$ cat src/rtl/shift_reg_serdes.sv
// shift_reg_serdes
// Universal shift register with a built-in burst serializer/deserializer.
// In IDLE it performs one manual op per cycle. A start pulse loads din and
// shifts it out serially over WIDTH cycles while capturing sin.
//
// Optional feature macro: SHIFT_PARITY_EN
//   When defined, adds a registered even-parity output. It is updated only
//   on the edge that ends a burst.
//
// Ports:
//   clk     rising-edge clock
//   reset   asynchronous, active-high reset
//   op      manual op in IDLE: 00 hold, 01 load din, 10 shift right, 11 shift left
//   start   begin a burst (sampled only in IDLE, has priority over op)
//   dir     burst direction, sampled with start: 0 right/LSB first, 1 left/MSB first
//   sin     serial data in
//   din     parallel data in
//   q       register contents
//   sout    serial data out (combinational)
//   busy    burst in progress
//   done    one-cycle pulse after the final burst shift
//   parity  (SHIFT_PARITY_EN only) XOR of q latched at burst end
module shift_reg_serdes #(
  parameter int              WIDTH     = 8,
  parameter logic [WIDTH-1:0] RESET_VAL = '0
) (
  input  logic             clk,
  input  logic             reset,
  input  logic [1:0]       op,
  input  logic             start,
  input  logic             dir,
  input  logic             sin,
  input  logic [WIDTH-1:0] din,
  output logic [WIDTH-1:0] q,
  output logic             sout,
  output logic             busy,
`ifdef SHIFT_PARITY_EN
  output logic             done,
  output logic             parity
`else
  output logic             done
`endif
);

  localparam int CW = $clog2(WIDTH);
  localparam logic [CW-1:0] LAST = CW'(WIDTH - 1);

  typedef enum logic {
    IDLE  = 1'b0,
    BURST = 1'b1
  } state_t;

  state_t           state_reg, state_next;
  logic [WIDTH-1:0] q_reg, q_next;
  logic [CW-1:0]    cnt_reg, cnt_next;
  logic             dir_reg, dir_next;
  logic             done_reg, done_next;
`ifdef SHIFT_PARITY_EN
  logic             parity_reg, parity_next;
`endif

  logic [WIDTH-1:0] shr, shl, burst_shift;

  assign shr         = {sin, q_reg[WIDTH-1:1]};
  assign shl         = {q_reg[WIDTH-2:0], sin};
  assign burst_shift = dir_reg ? shl : shr;

  always_ff @(posedge clk or posedge reset) begin
    if (reset) begin
      state_reg  <= IDLE;
      q_reg      <= RESET_VAL;
      cnt_reg    <= '0;
      dir_reg    <= 1'b0;
      done_reg   <= 1'b0;
`ifdef SHIFT_PARITY_EN
      parity_reg <= 1'b0;
`endif
    end else begin
      state_reg  <= state_next;
      q_reg      <= q_next;
      cnt_reg    <= cnt_next;
      dir_reg    <= dir_next;
      done_reg   <= done_next;
`ifdef SHIFT_PARITY_EN
      parity_reg <= parity_next;
`endif
    end
  end

  always_comb begin
    state_next  = state_reg;
    q_next      = q_reg;
    cnt_next    = cnt_reg;
    dir_next    = dir_reg;
    done_next   = 1'b0;
`ifdef SHIFT_PARITY_EN
    parity_next = parity_reg;
`endif
    case (state_reg)
      IDLE: begin
        if (start) begin
          q_next     = din;
          dir_next   = dir;
          cnt_next   = '0;
          state_next = BURST;
        end else begin
          case (op)
            2'b01:   q_next = din;
            2'b10:   q_next = shr;
            2'b11:   q_next = shl;
            default: q_next = q_reg;
          endcase
        end
      end
      BURST: begin
        q_next   = burst_shift;
        cnt_next = cnt_reg + CW'(1);
        if (cnt_reg == LAST) begin
          // Clear rather than increment so the counter never passes WIDTH-1
          // when WIDTH is not a power of two.
          cnt_next   = '0;
          done_next  = 1'b1;
          state_next = IDLE;
`ifdef SHIFT_PARITY_EN
          parity_next = ^burst_shift;
`endif
        end
      end
      default: state_next = IDLE;
    endcase
  end

  assign q    = q_reg;
  assign busy = (state_reg == BURST);
  assign done = done_reg;
`ifdef SHIFT_PARITY_EN
  assign parity = parity_reg;
`endif

  // Outside a burst the tap follows the manual op so a right shift exposes
  // the LSB that is about to leave; every other op exposes the MSB.
  always_comb begin
    if (busy) sout = dir_reg ? q_reg[WIDTH-1] : q_reg[0];
    else      sout = (op == 2'b10) ? q_reg[0] : q_reg[WIDTH-1];
  end

endmodule

$ cat config.mk
export PLATFORM = asap7
export DESIGN_NAME = shift_reg_serdes
export DESIGN_NICKNAME = d
export VERILOG_FILES = /design/src/rtl/shift_reg_serdes.sv
export SDC_FILE = /design/constraint.sdc
export NUM_CORES = 1
export LEC_CHECK = 0
export ABC_AREA = 0
export ABC_CLOCK_PERIOD_IN_PS = 155
export BUFFER_PORTS_ARGS = -buffer_cell BUFx3_ASAP7_75t_R
export CORE_MARGIN = 1
export CORE_UTILIZATION = 54
export CORNER = BC
export DETAILED_ROUTE_END_ITERATION = 7
export GPL_ROUTABILITY_DRIVEN = 1
export PLACE_DENSITY = 0.8
export SLEW_MARGIN = 20
export SYNTH_ARGS = -nofsm -noshare
export SYNTH_HDL_FRONTEND = slang
export SYNTH_SLANG_ARGS = --single-unit
$ cat constraint.sdc
# times in ps, capacitances in fF
create_clock -name clk -period 155 [get_ports clk]
set_clock_uncertainty 5 [all_clocks]
set_input_delay 15.5 -clock clk [delete_from_list [all_inputs] [get_ports clk]]
set_output_delay 15.5 -clock clk [all_outputs]
set_load 1 [all_outputs]
Word level (Yosys, flattened, before mapping)
Cells that the tools add are included.
{ "word_totals": {"reg_bits": 14, "input_bits": 15, "output_inout_bits": 11, "word_cells": 29} }
{ "classes": {"n_addsub": 1, "muxes": 15, "n_eq_ne": 6, "reduce_logical": 1, "n_bitwise": 1} }
{ "op_table": {"columns": ["op", "n"], "rows": [
  ["8-bit case mux with 3 select lines", 1],
  ["8-bit two-way mux", 2],
  ["8-bit case mux with 2 select lines", 1],
  ["1-bit two-way mux", 7],
  ["3-bit two-way mux", 2],
  ["3-bit case mux with 2 select lines", 1],
  ["5-bit by 3-bit != test with 1-bit output (second input constant)", 1],
  ["2-bit == test (second input constant)", 2],
  ["3-bit by 1-bit adder with 3-bit output (second input constant)", 1],
  ["3-bit == test (second input constant)", 1],
  ["2-bit by 1-bit == test with 1-bit output (second input constant)", 1],
  ["2-bit != test (second input constant)", 1],
  ["1-bit case mux with 2 select lines", 1],
  ["2-bit AND reduction", 1],
  ["1-bit NOT", 1]
]} }

Logic depth before layout (Yosys ltp)
Gate-level depths: netlist (run 1).
{ "depth": {"ltp_word": 4, "ltp_mapped": 7, "depth_no_buf": 4} }

Least setup slack after synthesis (run 1)
Ideal clock, no wire load.
{ "synth_timing": {"path_type": "register to register", "from": "register state_reg, in the netlist busy", "to": "register q_reg[5], in the netlist q[5]", "n_path_buf": 3, "path_slack_ps": 5.6, "required_ps": 135.4, "period_less_slack_ps": 149.4, "stages_incl_launch_ff": 6, "setup_time_ps": 14.6, "arrival_time_ps": 129.7, "cell_sequence": "DFFASRHQNx1 BUFx3 AND4x1 BUFx3 BUFx6f OA21x2"} }
{ "synth_via": {"elab_chain_len": 2, "elab_cells_between_ends": 3, "classes_between": "1 x eq/ne; 1 x mux; 1 x bitwise"} }
{ "synth_rtl": {"columns": ["item", "line_no", "rtl"], "rows": [
  ["start, declared", "53", "state_t state_reg, state_next;"],
  ["start signal, assigned", "79", "state_reg <= state_next;"],
  ["1-bit NOT (no line)", null, null],
  ["5-bit by 3-bit != test with 1-bit output (no line) / 8-bit case mux with 2 select lines (equally long branches)", null, null],
  ["end signal, assigned", "80", "q_reg <= q_next;"],
  ["end, declared", "54", "logic [WIDTH-1:0] q_reg, q_next;"]
]} }
Parallel ways exist; a longest one is shown, timed or not.
A chain may end at the register's enable or synchronous reset.

Worst setup path after layout (run 1)
{ "layout_timing": {"from": "register state_reg, in the netlist busy", "to": "output sout"} }
{ "layout_via": {"elab_chain_len": 1} }
{ "layout_rtl": {"columns": ["item", "line_no", "rtl"], "rows": [
  ["1-bit two-way mux", "143", "if (busy) sout = dir_reg ? q_reg[WIDTH-1] : q_reg[0];"],
  ["end, declared", "35", "output logic sout,"]
]} }
No other way between the ends.

==> results of run 1 <==
path summary, 6_finish.rpt:
check,from,endpoint,slack (ps)
worst max register to register,busy,q[6],-6
worst min-delay path,din[0],q[0],5
min in group asynchronous,reset,q[1],8
worst max-delay path,busy,sout,-18
max in group asynchronous,reset,q[5],120
worst min register to register,q[7],q[7],48
cell usage after synthesis, types with 3 or more instances:
| cell type | n | area [um^2] |
|---|---|---|
| AND2x2 | 6 | 0.525 |
| AND3x1 | 3 | 0.262 |
| AO21x1 | 18 | 1.57 |
| AO222x2 | 7 | 1.22 |
| BUFx3 | 3 | 0.262 |
| BUFx6f | 4 | 0.583 |
| DFFASRHQNx1 | 14 | 5.31 |
| INVx1 | 15 | 0.656 |
| NAND2x1 | 9 | 0.787 |
| NOR2x1 | 13 | 1.14 |
| OA21x2 | 11 | 1.12 |
| OR3x1 | 3 | 0.262 |
logic make-up (layout without fill, tap and decap cells):
group / after synthesis / count (layout) / share of synthesized area
DFF: 14 / 14 / 0.346
other: 1 / 14 / 0.00285
buffers and inverters: 25 / 60 / 0.123
and+or+nand+nor: 36 / 36 / 0.207
AOI/OAI and AO/OA: 42 / 42 / 0.311
xor gates and xnor gates: 1 / 1 / 0.0104
placed cells by master (no fill, tap or decap):
master / count
AND2x2: 6
NAND2x1: 9
BUFx3: 32
BUFx8: 1
AND3x4: 1
OAI21x1: 2
OR3x1: 3
BUFx6f: 4
AND3x1: 2
XNOR2x2: 1
AOI211x1: 1
NOR2x1: 13
AND4x2: 1
AO21x1: 18
TIEHIx1: 14
OA31x2: 1
AOI21x1: 1
DFFASRHQNx1: 14
AO32x1: 1
INVx1: 15
OR4x1: 1
BUFx2: 5
OA21x2: 11
BUFx4f: 1
INVx2: 2
AO222x2: 7
power by group:
part | switching (mW) | internal, mW
Combinational | 0.278 | 0.423
Clock | 0.0447 | 0.0550
Sequential | 0.0947 | 0.233
area by class of cell:
type | count | area, um^2
tie cells | 14 | 0.612
repair buffers | 39 | 3.65
clock buffers | 4 | 0.394
multi-input cells | 79 | 8.25
well taps | 38 | 1.11
flip-flops and latches | 14 | 5.31
fillers | 163 | 7.06
inverters | 17 | 0.773
per-layer routing:
layer | vias up | track usage
M1 | 489 | -
M2 | 687 | 0.174
M3 | 109 | 0.165
M4 | 20 | 0.0233
M5 | 0 | 0.0305
M6 | 0 | 0
M7 | - | 0
critical path: cells and delay by family, from the launching register on:
| kind | cells | cell delay [ps] |
|---|---|---|
| simple gates | 1 | 27 |
| flops | 1 | 56 |
| buf+inv | 1 | 14 |
| compound gates | 2 | 24 |
metrics by stage:
step	power [mW]	cell area (um^2)	utilization	hold WS (ps)
final	1.13	20.1	0.740	5.18
after global routing	1.17	20.1	0.740	3.66
after CTS	1.14	20.1	0.742	4.38
after detailed placement	0.976	18.7	0.689	29.9
after global placement	0.966	18.7	0.689	29.6
after floorplan	0.851	15.9	-	14.5
repair_timing:
| item | in CTS | in global routing |
|---|---|---|
| resized for setup | 10 | 2 |
| pin swaps | 5 | 7 |
| endpoints found under the hold margin | 16 | 0 |
| setup buffers | 5 | 3 |
| gates cloned | 1 | 0 |
| setup endpoints to repair | 9 | 13 |
| hold buffers | 2 | 0 |
==> flow_summary.json, run 1 <==
{
  "relSlewSlack": 0.714,
  "yosysSeqAreaShare": 0.346,
  "status": "complete, but fails checks",
  "wl_per_cell_um": 1.56,
  "p_leak_nw": 11.0,
  "avgSynthCellArea_um2": 0.129,
  "slowest_delay_ps": 56,
  "fin_crit_sh": 1.11,
  "worstRegToRegCells": 4,
  "io_buffers": 25,
  "max_freq_mhz": 5790,
  "setup_viol": 9,
  "htree_levels": 1,
  "failed_checks": "setup timing",
  "dp_hpwl_um": 231,
  "instances_no_fill": 205,
  "worstSetupStartpointType": "register",
  "die_w_um": 7.33,
  "worst_pin_slew_ps": 91.4,
  "criticalPathCategory": "register to primary output",
  "grt_use_total": 0.0805,
  "place_congestion": 0.480,
  "cp-end-kind": "primary output",
  "finalCriticalPeriod_ps": 173,
  "yosys_register_bits": 14,
  "final.setup.tns_ps": -57.9,
  "routed_via_density": 6.37,
  "fp.dieH_um": 7.33,
  "start_util": 0.566,
  "cts_tree": "done",
  "clockBufferDepth": 2,
  "yosysWarnings": 1,
  "dr_wl_m3_um": 157,
  "drt_iter0_markers": 58,
  "cts-root-buf": "BUFx2",
  "syn_area_um2": 15.4,
  "num_vias": 1305,
  "crit_slowest_cell": "DFFASRHQNx1",
  "maxCapViolations": 0,
  "finalHoldViolCount": 0,
  "final.setup.worst_slack_ps": -17.8,
  "coreArea_um2": 27.1,
  "grt-ovfl-total": 0,
  "numClockSinks": 14,
  "placed_cells": 193,
  "drtPass1Iterations": 2,
  "drt_wl_total_um": 319,
  "slew_viol_final": 0,
  "grt_max_degree": 17,
  "diodes": 0,
  "clock_latency_ps": 31,
  "largest_reg_flops": 8,
  "syn2layout_area_growth_pct": 30.9,
  "cts_buffers": 3,
  "row_count": 19,
  "final_layout_size_suffix_gt1_frac": 0.437,
  "rsz0062_at_grt": "true",
  "antenna_left": 0,
  "vdd_ir_drop_max_v": 0.0217,
  "place_ws_ps": -0.563,
  "ys_types": 23,
  "whs_path_depth": 3,
  "dieArea_um2": 53.8,
  "layout.nets": 183,
  "cp_max_fo": 5,
  "worstPathRequired_ps": 135,
  "worst_ep_arrival_time_ps": 152,
  "p_per_area_nw_per_um2": 56200,
  "synthFlopType": "DFFASRHQNx1",
  "clkTransAtPathRegs_ps": 19,
  "route.m4.wl_um": 40,
  "cp_cell_sequence": "AND3x1 -> AOI211x1 -> AOI21x1 -> BUFx3",
  "highest_layer": "M5",
  "synthCells": 119,
  "m2_length_um": 103,
  "ys_async_sr_fraction": 1.00,
  "grt_pass1_vias": 1244,
  "min_path_type": "input port to register",
  "route.detailed.drc": 0,
  "grt_pass1_wl_um": 543,
  "io_pins": 26
}
(Power assumes the default switching activity.)
==> run 2, diff against run 1 <==
Settings changed: ABC_CLOCK_PERIOD_IN_PS 155 to 140, CORE_UTILIZATION 54 to 49, PLACE_DENSITY 0.8 to 0.77.
Clock period 155 ps to 140 ps, I/O delays scaled along.
==> flow_summary.json, run 2 (same netlist as run 1, synthesis figures left out) <==
{
  "status": "complete, but fails checks",
  "failed_checks": "setup timing",
  "place_congestion": 0.509,
  "largest_reg_flops": 8,
  "slew_viol_final": 0,
  "p_per_area_nw_per_um2": 65700,
  "fin_crit_sh": 1.19,
  "start_util": 0.511,
  "drt_wl_total_um": 367,
  "layout.nets": 206,
  "cts_buffers": 3,
  "cp_cell_sequence": "BUFx6f -> BUFx6f -> AO21x1 -> AOI21x1 -> BUFx3",
  "grt_use_total": 0.0787,
  "route.detailed.drc": 0,
  "cp_common_cell": "BUFx6f",
  "wl_per_cell_um": 1.60,
  "grt_pass1_wl_um": 573,
  "worst_ep_arrival_time_ps": 147,
  "timing.rr.end": "q[3]",
  "final_layout_size_suffix_gt1_frac": 0.537,
  "rrSetupSlack_ps": -25,
  "finalHoldViolCount": 0,
  "switching_share": 0.353,
  "clockBufferDepth": 2,
  "p_switching_uw": 526,
  "routed_via_density": 6.00,
  "grt_max_degree": 15,
  "final.setup.worst_slack_ps": -26.0,
  "pwr-share-seq": 0.231,
  "coreArea_um2": 30.0,
  "m2_length_um": 137,
  "cts-root-buf": "BUFx2",
  "worstPathRequired_ps": 121,
  "fp.dieH_um": 7.60,
  "cp_max_fo": 3,
  "max_freq_mhz": 6020,
  "dieArea_um2": 57.7,
  "rsz0062_at_grt": "true",
  "row_count": 20,
  "maxCapViolations": 0,
  "route.m4.wl_um": 34,
  "slowest_delay_ps": 46,
  "crit_slowest_cell": "DFFASRHQNx1",
  "vdd_ir_drop_max_v": 0.0316,
  "grt_pass1_vias": 1273,
  "instances_no_fill": 230,
  "cp-end-kind": "primary output",
  "power_mw": 1.49,
  "dp_hpwl_um": 241,
  "grt-ovfl-total": 0,
  "highest_layer": "M5",
  "finalCriticalPeriod_ps": 166,
  "cts_tree": "done",
  "drt_iter0_markers": 47,
  "placed_cells": 206,
  "worst_pin_slew_ps": 91.4,
  "numClockSinks": 14,
  "p_int_uw": 962,
  "antenna_left": 0,
  "r2r-start": "busy",
  "die_w_um": 7.60,
  "io_pins": 26,
  "syn2layout_area_growth_pct": 47.5,
  "endpoint": "sout",
  "place_ws_ps": -14.3,
  "num_vias": 1381,
  "worstSetupStartpointType": "register",
  "p_comb_frac": 0.692,
  "criticalPathCategory": "register to primary output",
  "setup_viol": 17,
  "drtPass1Iterations": 2,
  "dr_wl_m3_um": 181,
  "final_cell_mix": "BUFx3 (50), AO21x1 (18), DFFASRHQNx1 (14), TIEHIx1 (14), NOR2x1 (13)",
  "htree_levels": 1,
  "diodes": 0,
  "p_leak_nw": 13.4,
  "critPathLaunch": "dir_reg",
  "io_buffers": 25,
  "p_clk_frac": 0.077,
  "min_path_type": "input port to register",
  "layout_commonest_cell": "BUFx3",
  "worstRegToRegCells": 5,
  "clkTransAtPathRegs_ps": 23,
  "relSlewSlack": 0.714,
  "clock_latency_ps": 33,
  "whs_ps": 1.98
}
run 2: cell types whose count changed in the layout (fill, tap and decap cells not counted), moves of 5 or more:
| cell | previous run | this run |
|---|---|---|
| INVx2 | 2 | 9 |
| BUFx3 | 32 | 50 |
| INVx1 | 15 | 8 |
| BUFx6f | 4 | 9 |
run 2: critical path, delay by kind of cell, from the launching register on:
family,cells,cell delay (ps)
flops,1,46
buf+inv,3,44
compound gates,2,24
run 2: per-layer routing:
metal,vias up,track usage
M1,535,-
M2,748,0.176
M3,81,0.157
M4,17,0.0242
M5,0,0.0284
M6,0,0
M7,-,0
run 2: stage by stage:
stage	util	setup TNS (ps)	area, um^2
after floorplan	-	-74.7	15.9
after global placement	0.660	-104	19.8
after detailed placement	0.660	-117	19.8
after CTS	0.742	-233	22.3
after global routing	0.754	-336	22.6
final	0.754	-272	22.6
run 2: power groups by stage:
stage	combinational (mW)	sequential (mW)	clock, mW
3_5_place_dp	0.786	0.362	0
4_1_cts	0.993	0.340	0.113
5_1_grt	1.06	0.348	0.121
6_report	1.03	0.343	0.115
3_3_place_gp	0.775	0.361	0
2_1_floorplan	0.594	0.348	0
run 2: cell type report:
cell class | instances | area [um^2]
tie cells | 14 | 0.612
flip-flops and latches | 14 | 5.31
well taps | 40 | 1.17
inverters | 17 | 0.875
repair buffers | 62 | 6.09
fillers | 159 | 7.39
clock buffers | 4 | 0.394
multi-input cells | 79 | 8.19
run 2: how the worst min path moves through the flow:
stage	start	slack [ps]	cells past startpoint	to
detailed placement	reset	30	2	done
global route	start	0.8	3	busy
floorplan	reset	13	1	busy
finish	start	2	3	busy
global placement	reset	29	2	done
CTS	din[0]	0.8	3	q[0]
run 2: repair_timing:
item	CTS	global route
hold buffers	1	1
gates resized for setup	15	6
hold endpoints to repair	14	1
pin swaps	5	4
endpoints found under the setup margin	19	23
setup buffers	16	2
==> run 3, diff against run 2 <==
Settings changed: ABC_CLOCK_PERIOD_IN_PS 140 to default, CELL_PAD_IN_SITES_DETAIL_PLACEMENT from default to 1, CELL_PAD_IN_SITES_GLOBAL_PLACEMENT from default to 1, CORE_UTILIZATION 49 to 38, PLACE_DENSITY 0.77 to default, PLACE_DENSITY_LB_ADDON from default to 0.1.
==> flow_summary.json, run 3 (same netlist as run 1, synthesis figures left out) <==
{
  "route.m4.wl_um": 32,
  "clkTransAtPathRegs_ps": 20,
  "cts_tree": "done",
  "grt_pass1_vias": 1359,
  "max_freq_mhz": 5790,
  "place_ws_ps": -7.99,
  "io_pins": 26,
  "largest_reg_flops": 8,
  "cts_buffers": 3,
  "cp-end-kind": "primary output",
  "grt_use_total": 0.0725,
  "antenna_left": 0,
  "row_count": 23,
  "wl_per_cell_um": 1.72,
  "final_cell_mix": "BUFx3 (50), AO21x1 (18), DFFASRHQNx1 (14), TIEHIx1 (14), NOR2x1 (13)",
  "power_mw": 1.46,
  "m2_length_um": 159,
  "whs_ps": 2.68,
  "dieArea_um2": 69.8,
  "min_path_type": "input port to register",
  "finalCriticalPeriod_ps": 173,
  "failed_checks": "setup timing",
  "dr_wl_m3_um": 198,
  "coreArea_um2": 39.2,
  "die_w_um": 8.36,
  "grt_max_degree": 16,
  "final_layout_size_suffix_gt1_frac": 0.513,
  "drt_iter0_markers": 0,
  "num_vias": 1426,
  "place_area_um2": 20.1,
  "slew_viol_final": 0,
  "routed_via_density": 6.12,
  "route.detailed.drc": 0,
  "vdd_ir_drop_max_v": 0.0140,
  "htree_levels": 1,
  "grt_pass1_wl_um": 617,
  "layout_commonest_cell": "BUFx3",
  "utilization": 0.571,
  "fin_crit_sh": 1.23,
  "cts-root-buf": "BUFx2",
  "clockBufferDepth": 2,
  "p_per_area_nw_per_um2": 65000,
  "grt-ovfl-total": 0,
  "drtPass1Iterations": 1,
  "clock_latency_ps": 32,
  "diodes": 0,
  "fin_area_um2": 22.4,
  "rsz0062_at_grt": "true",
  "numClockSinks": 14,
  "setup_viol": 17,
  "relSlewSlack": 0.702,
  "drt_wl_total_um": 401,
  "io_buffers": 25,
  "worstSetupStartpointType": "register",
  "status": "complete, but fails checks",
  "finalHoldViolCount": 0,
  "syn2layout_area_growth_pct": 46.0,
  "place_congestion": 0.482,
  "criticalPathCategory": "register to primary output",
  "worst_pin_slew_ps": 95.5,
  "p_leak_nw": 12.8,
  "final.setup.worst_slack_ps": -32.7,
  "maxCapViolations": 0,
  "cp_max_fo": 3,
  "fp.dieH_um": 8.36,
  "worst_ep_arrival_time_ps": 154,
  "layout.nets": 203,
  "start_util": 0.391,
  "dp_hpwl_um": 288,
  "worstPathRequired_ps": 121
}
## run 3: worst paths after layout
check | endpoint | depth (start not counted) | from | slack [ps]
min in group asynchronous | q[1] | 3 | reset | 8
hold reg to reg | cnt_reg[2] | 2 | cnt_reg[2] | 54
setup reg to reg | q[5] | 6 | busy | -30
max in group asynchronous | q[6] | 3 | reset | 106
setup / recovery | sout | 5 | busy | -33
hold / removal | q[0] | 3 | din[0] | 3
## run 3: area by class of cell
class | count | area [um^2]
tap | 46 | 1.34
fill | 311 | 16.8
multi-input combinational | 79 | 8.18
sequential | 14 | 5.31
tie | 14 | 0.612
inverter | 17 | 0.846
clock buffer | 4 | 0.394
timing repair buffer | 59 | 5.73
## run 3: routing by layer
| metal | vias to the layer above | track usage | part of all wire |
|---|---|---|---|
| M1 | 529 | - | - |
| M2 | 802 | 0.156 | 0.40 |
| M3 | 76 | 0.152 | 0.49 |
| M4 | 19 | 0.0212 | 0.080 |
| M5 | 0 | 0.0241 | 0.027 |
| M6 | 0 | 0 | 0 |
| M7 | - | 0 | 0 |
## run 3: report_power, final
part           internal [mW]  switching [mW]  total (mW)
Clock                 0.0610          0.0529       0.114
Combinational          0.618           0.383        1.00
Sequential             0.258          0.0850       0.343
## run 3: metrics by stage
| stage | TNS (ps) | cells |
|---|---|---|
| finish | -309 | 233 |
| global route | -372 | 233 |
| CTS | -180 | 228 |
| detailed placement | -44.4 | 213 |
| global placement | -26.2 | 213 |
| floorplan | -74.7 | 132 |
## run 3: repair_timing
item | 4_1_cts | 5_1_grt
hold buffers | 1 | 0
pin swaps | 1 | 6
setup endpoints to repair | 19 | 21
endpoints found under the hold margin | 14 | 0
gates resized for setup | 6 | 7
setup buffers | 10 | 5
## run 3: worst max-delay path: stages, from the launching register on
cell and delay, ps:
DFFASRHQNx1 45, BUFx3 17, AND3x1 21, AOI211x1 11, AOI21x1 13, BUFx3 14
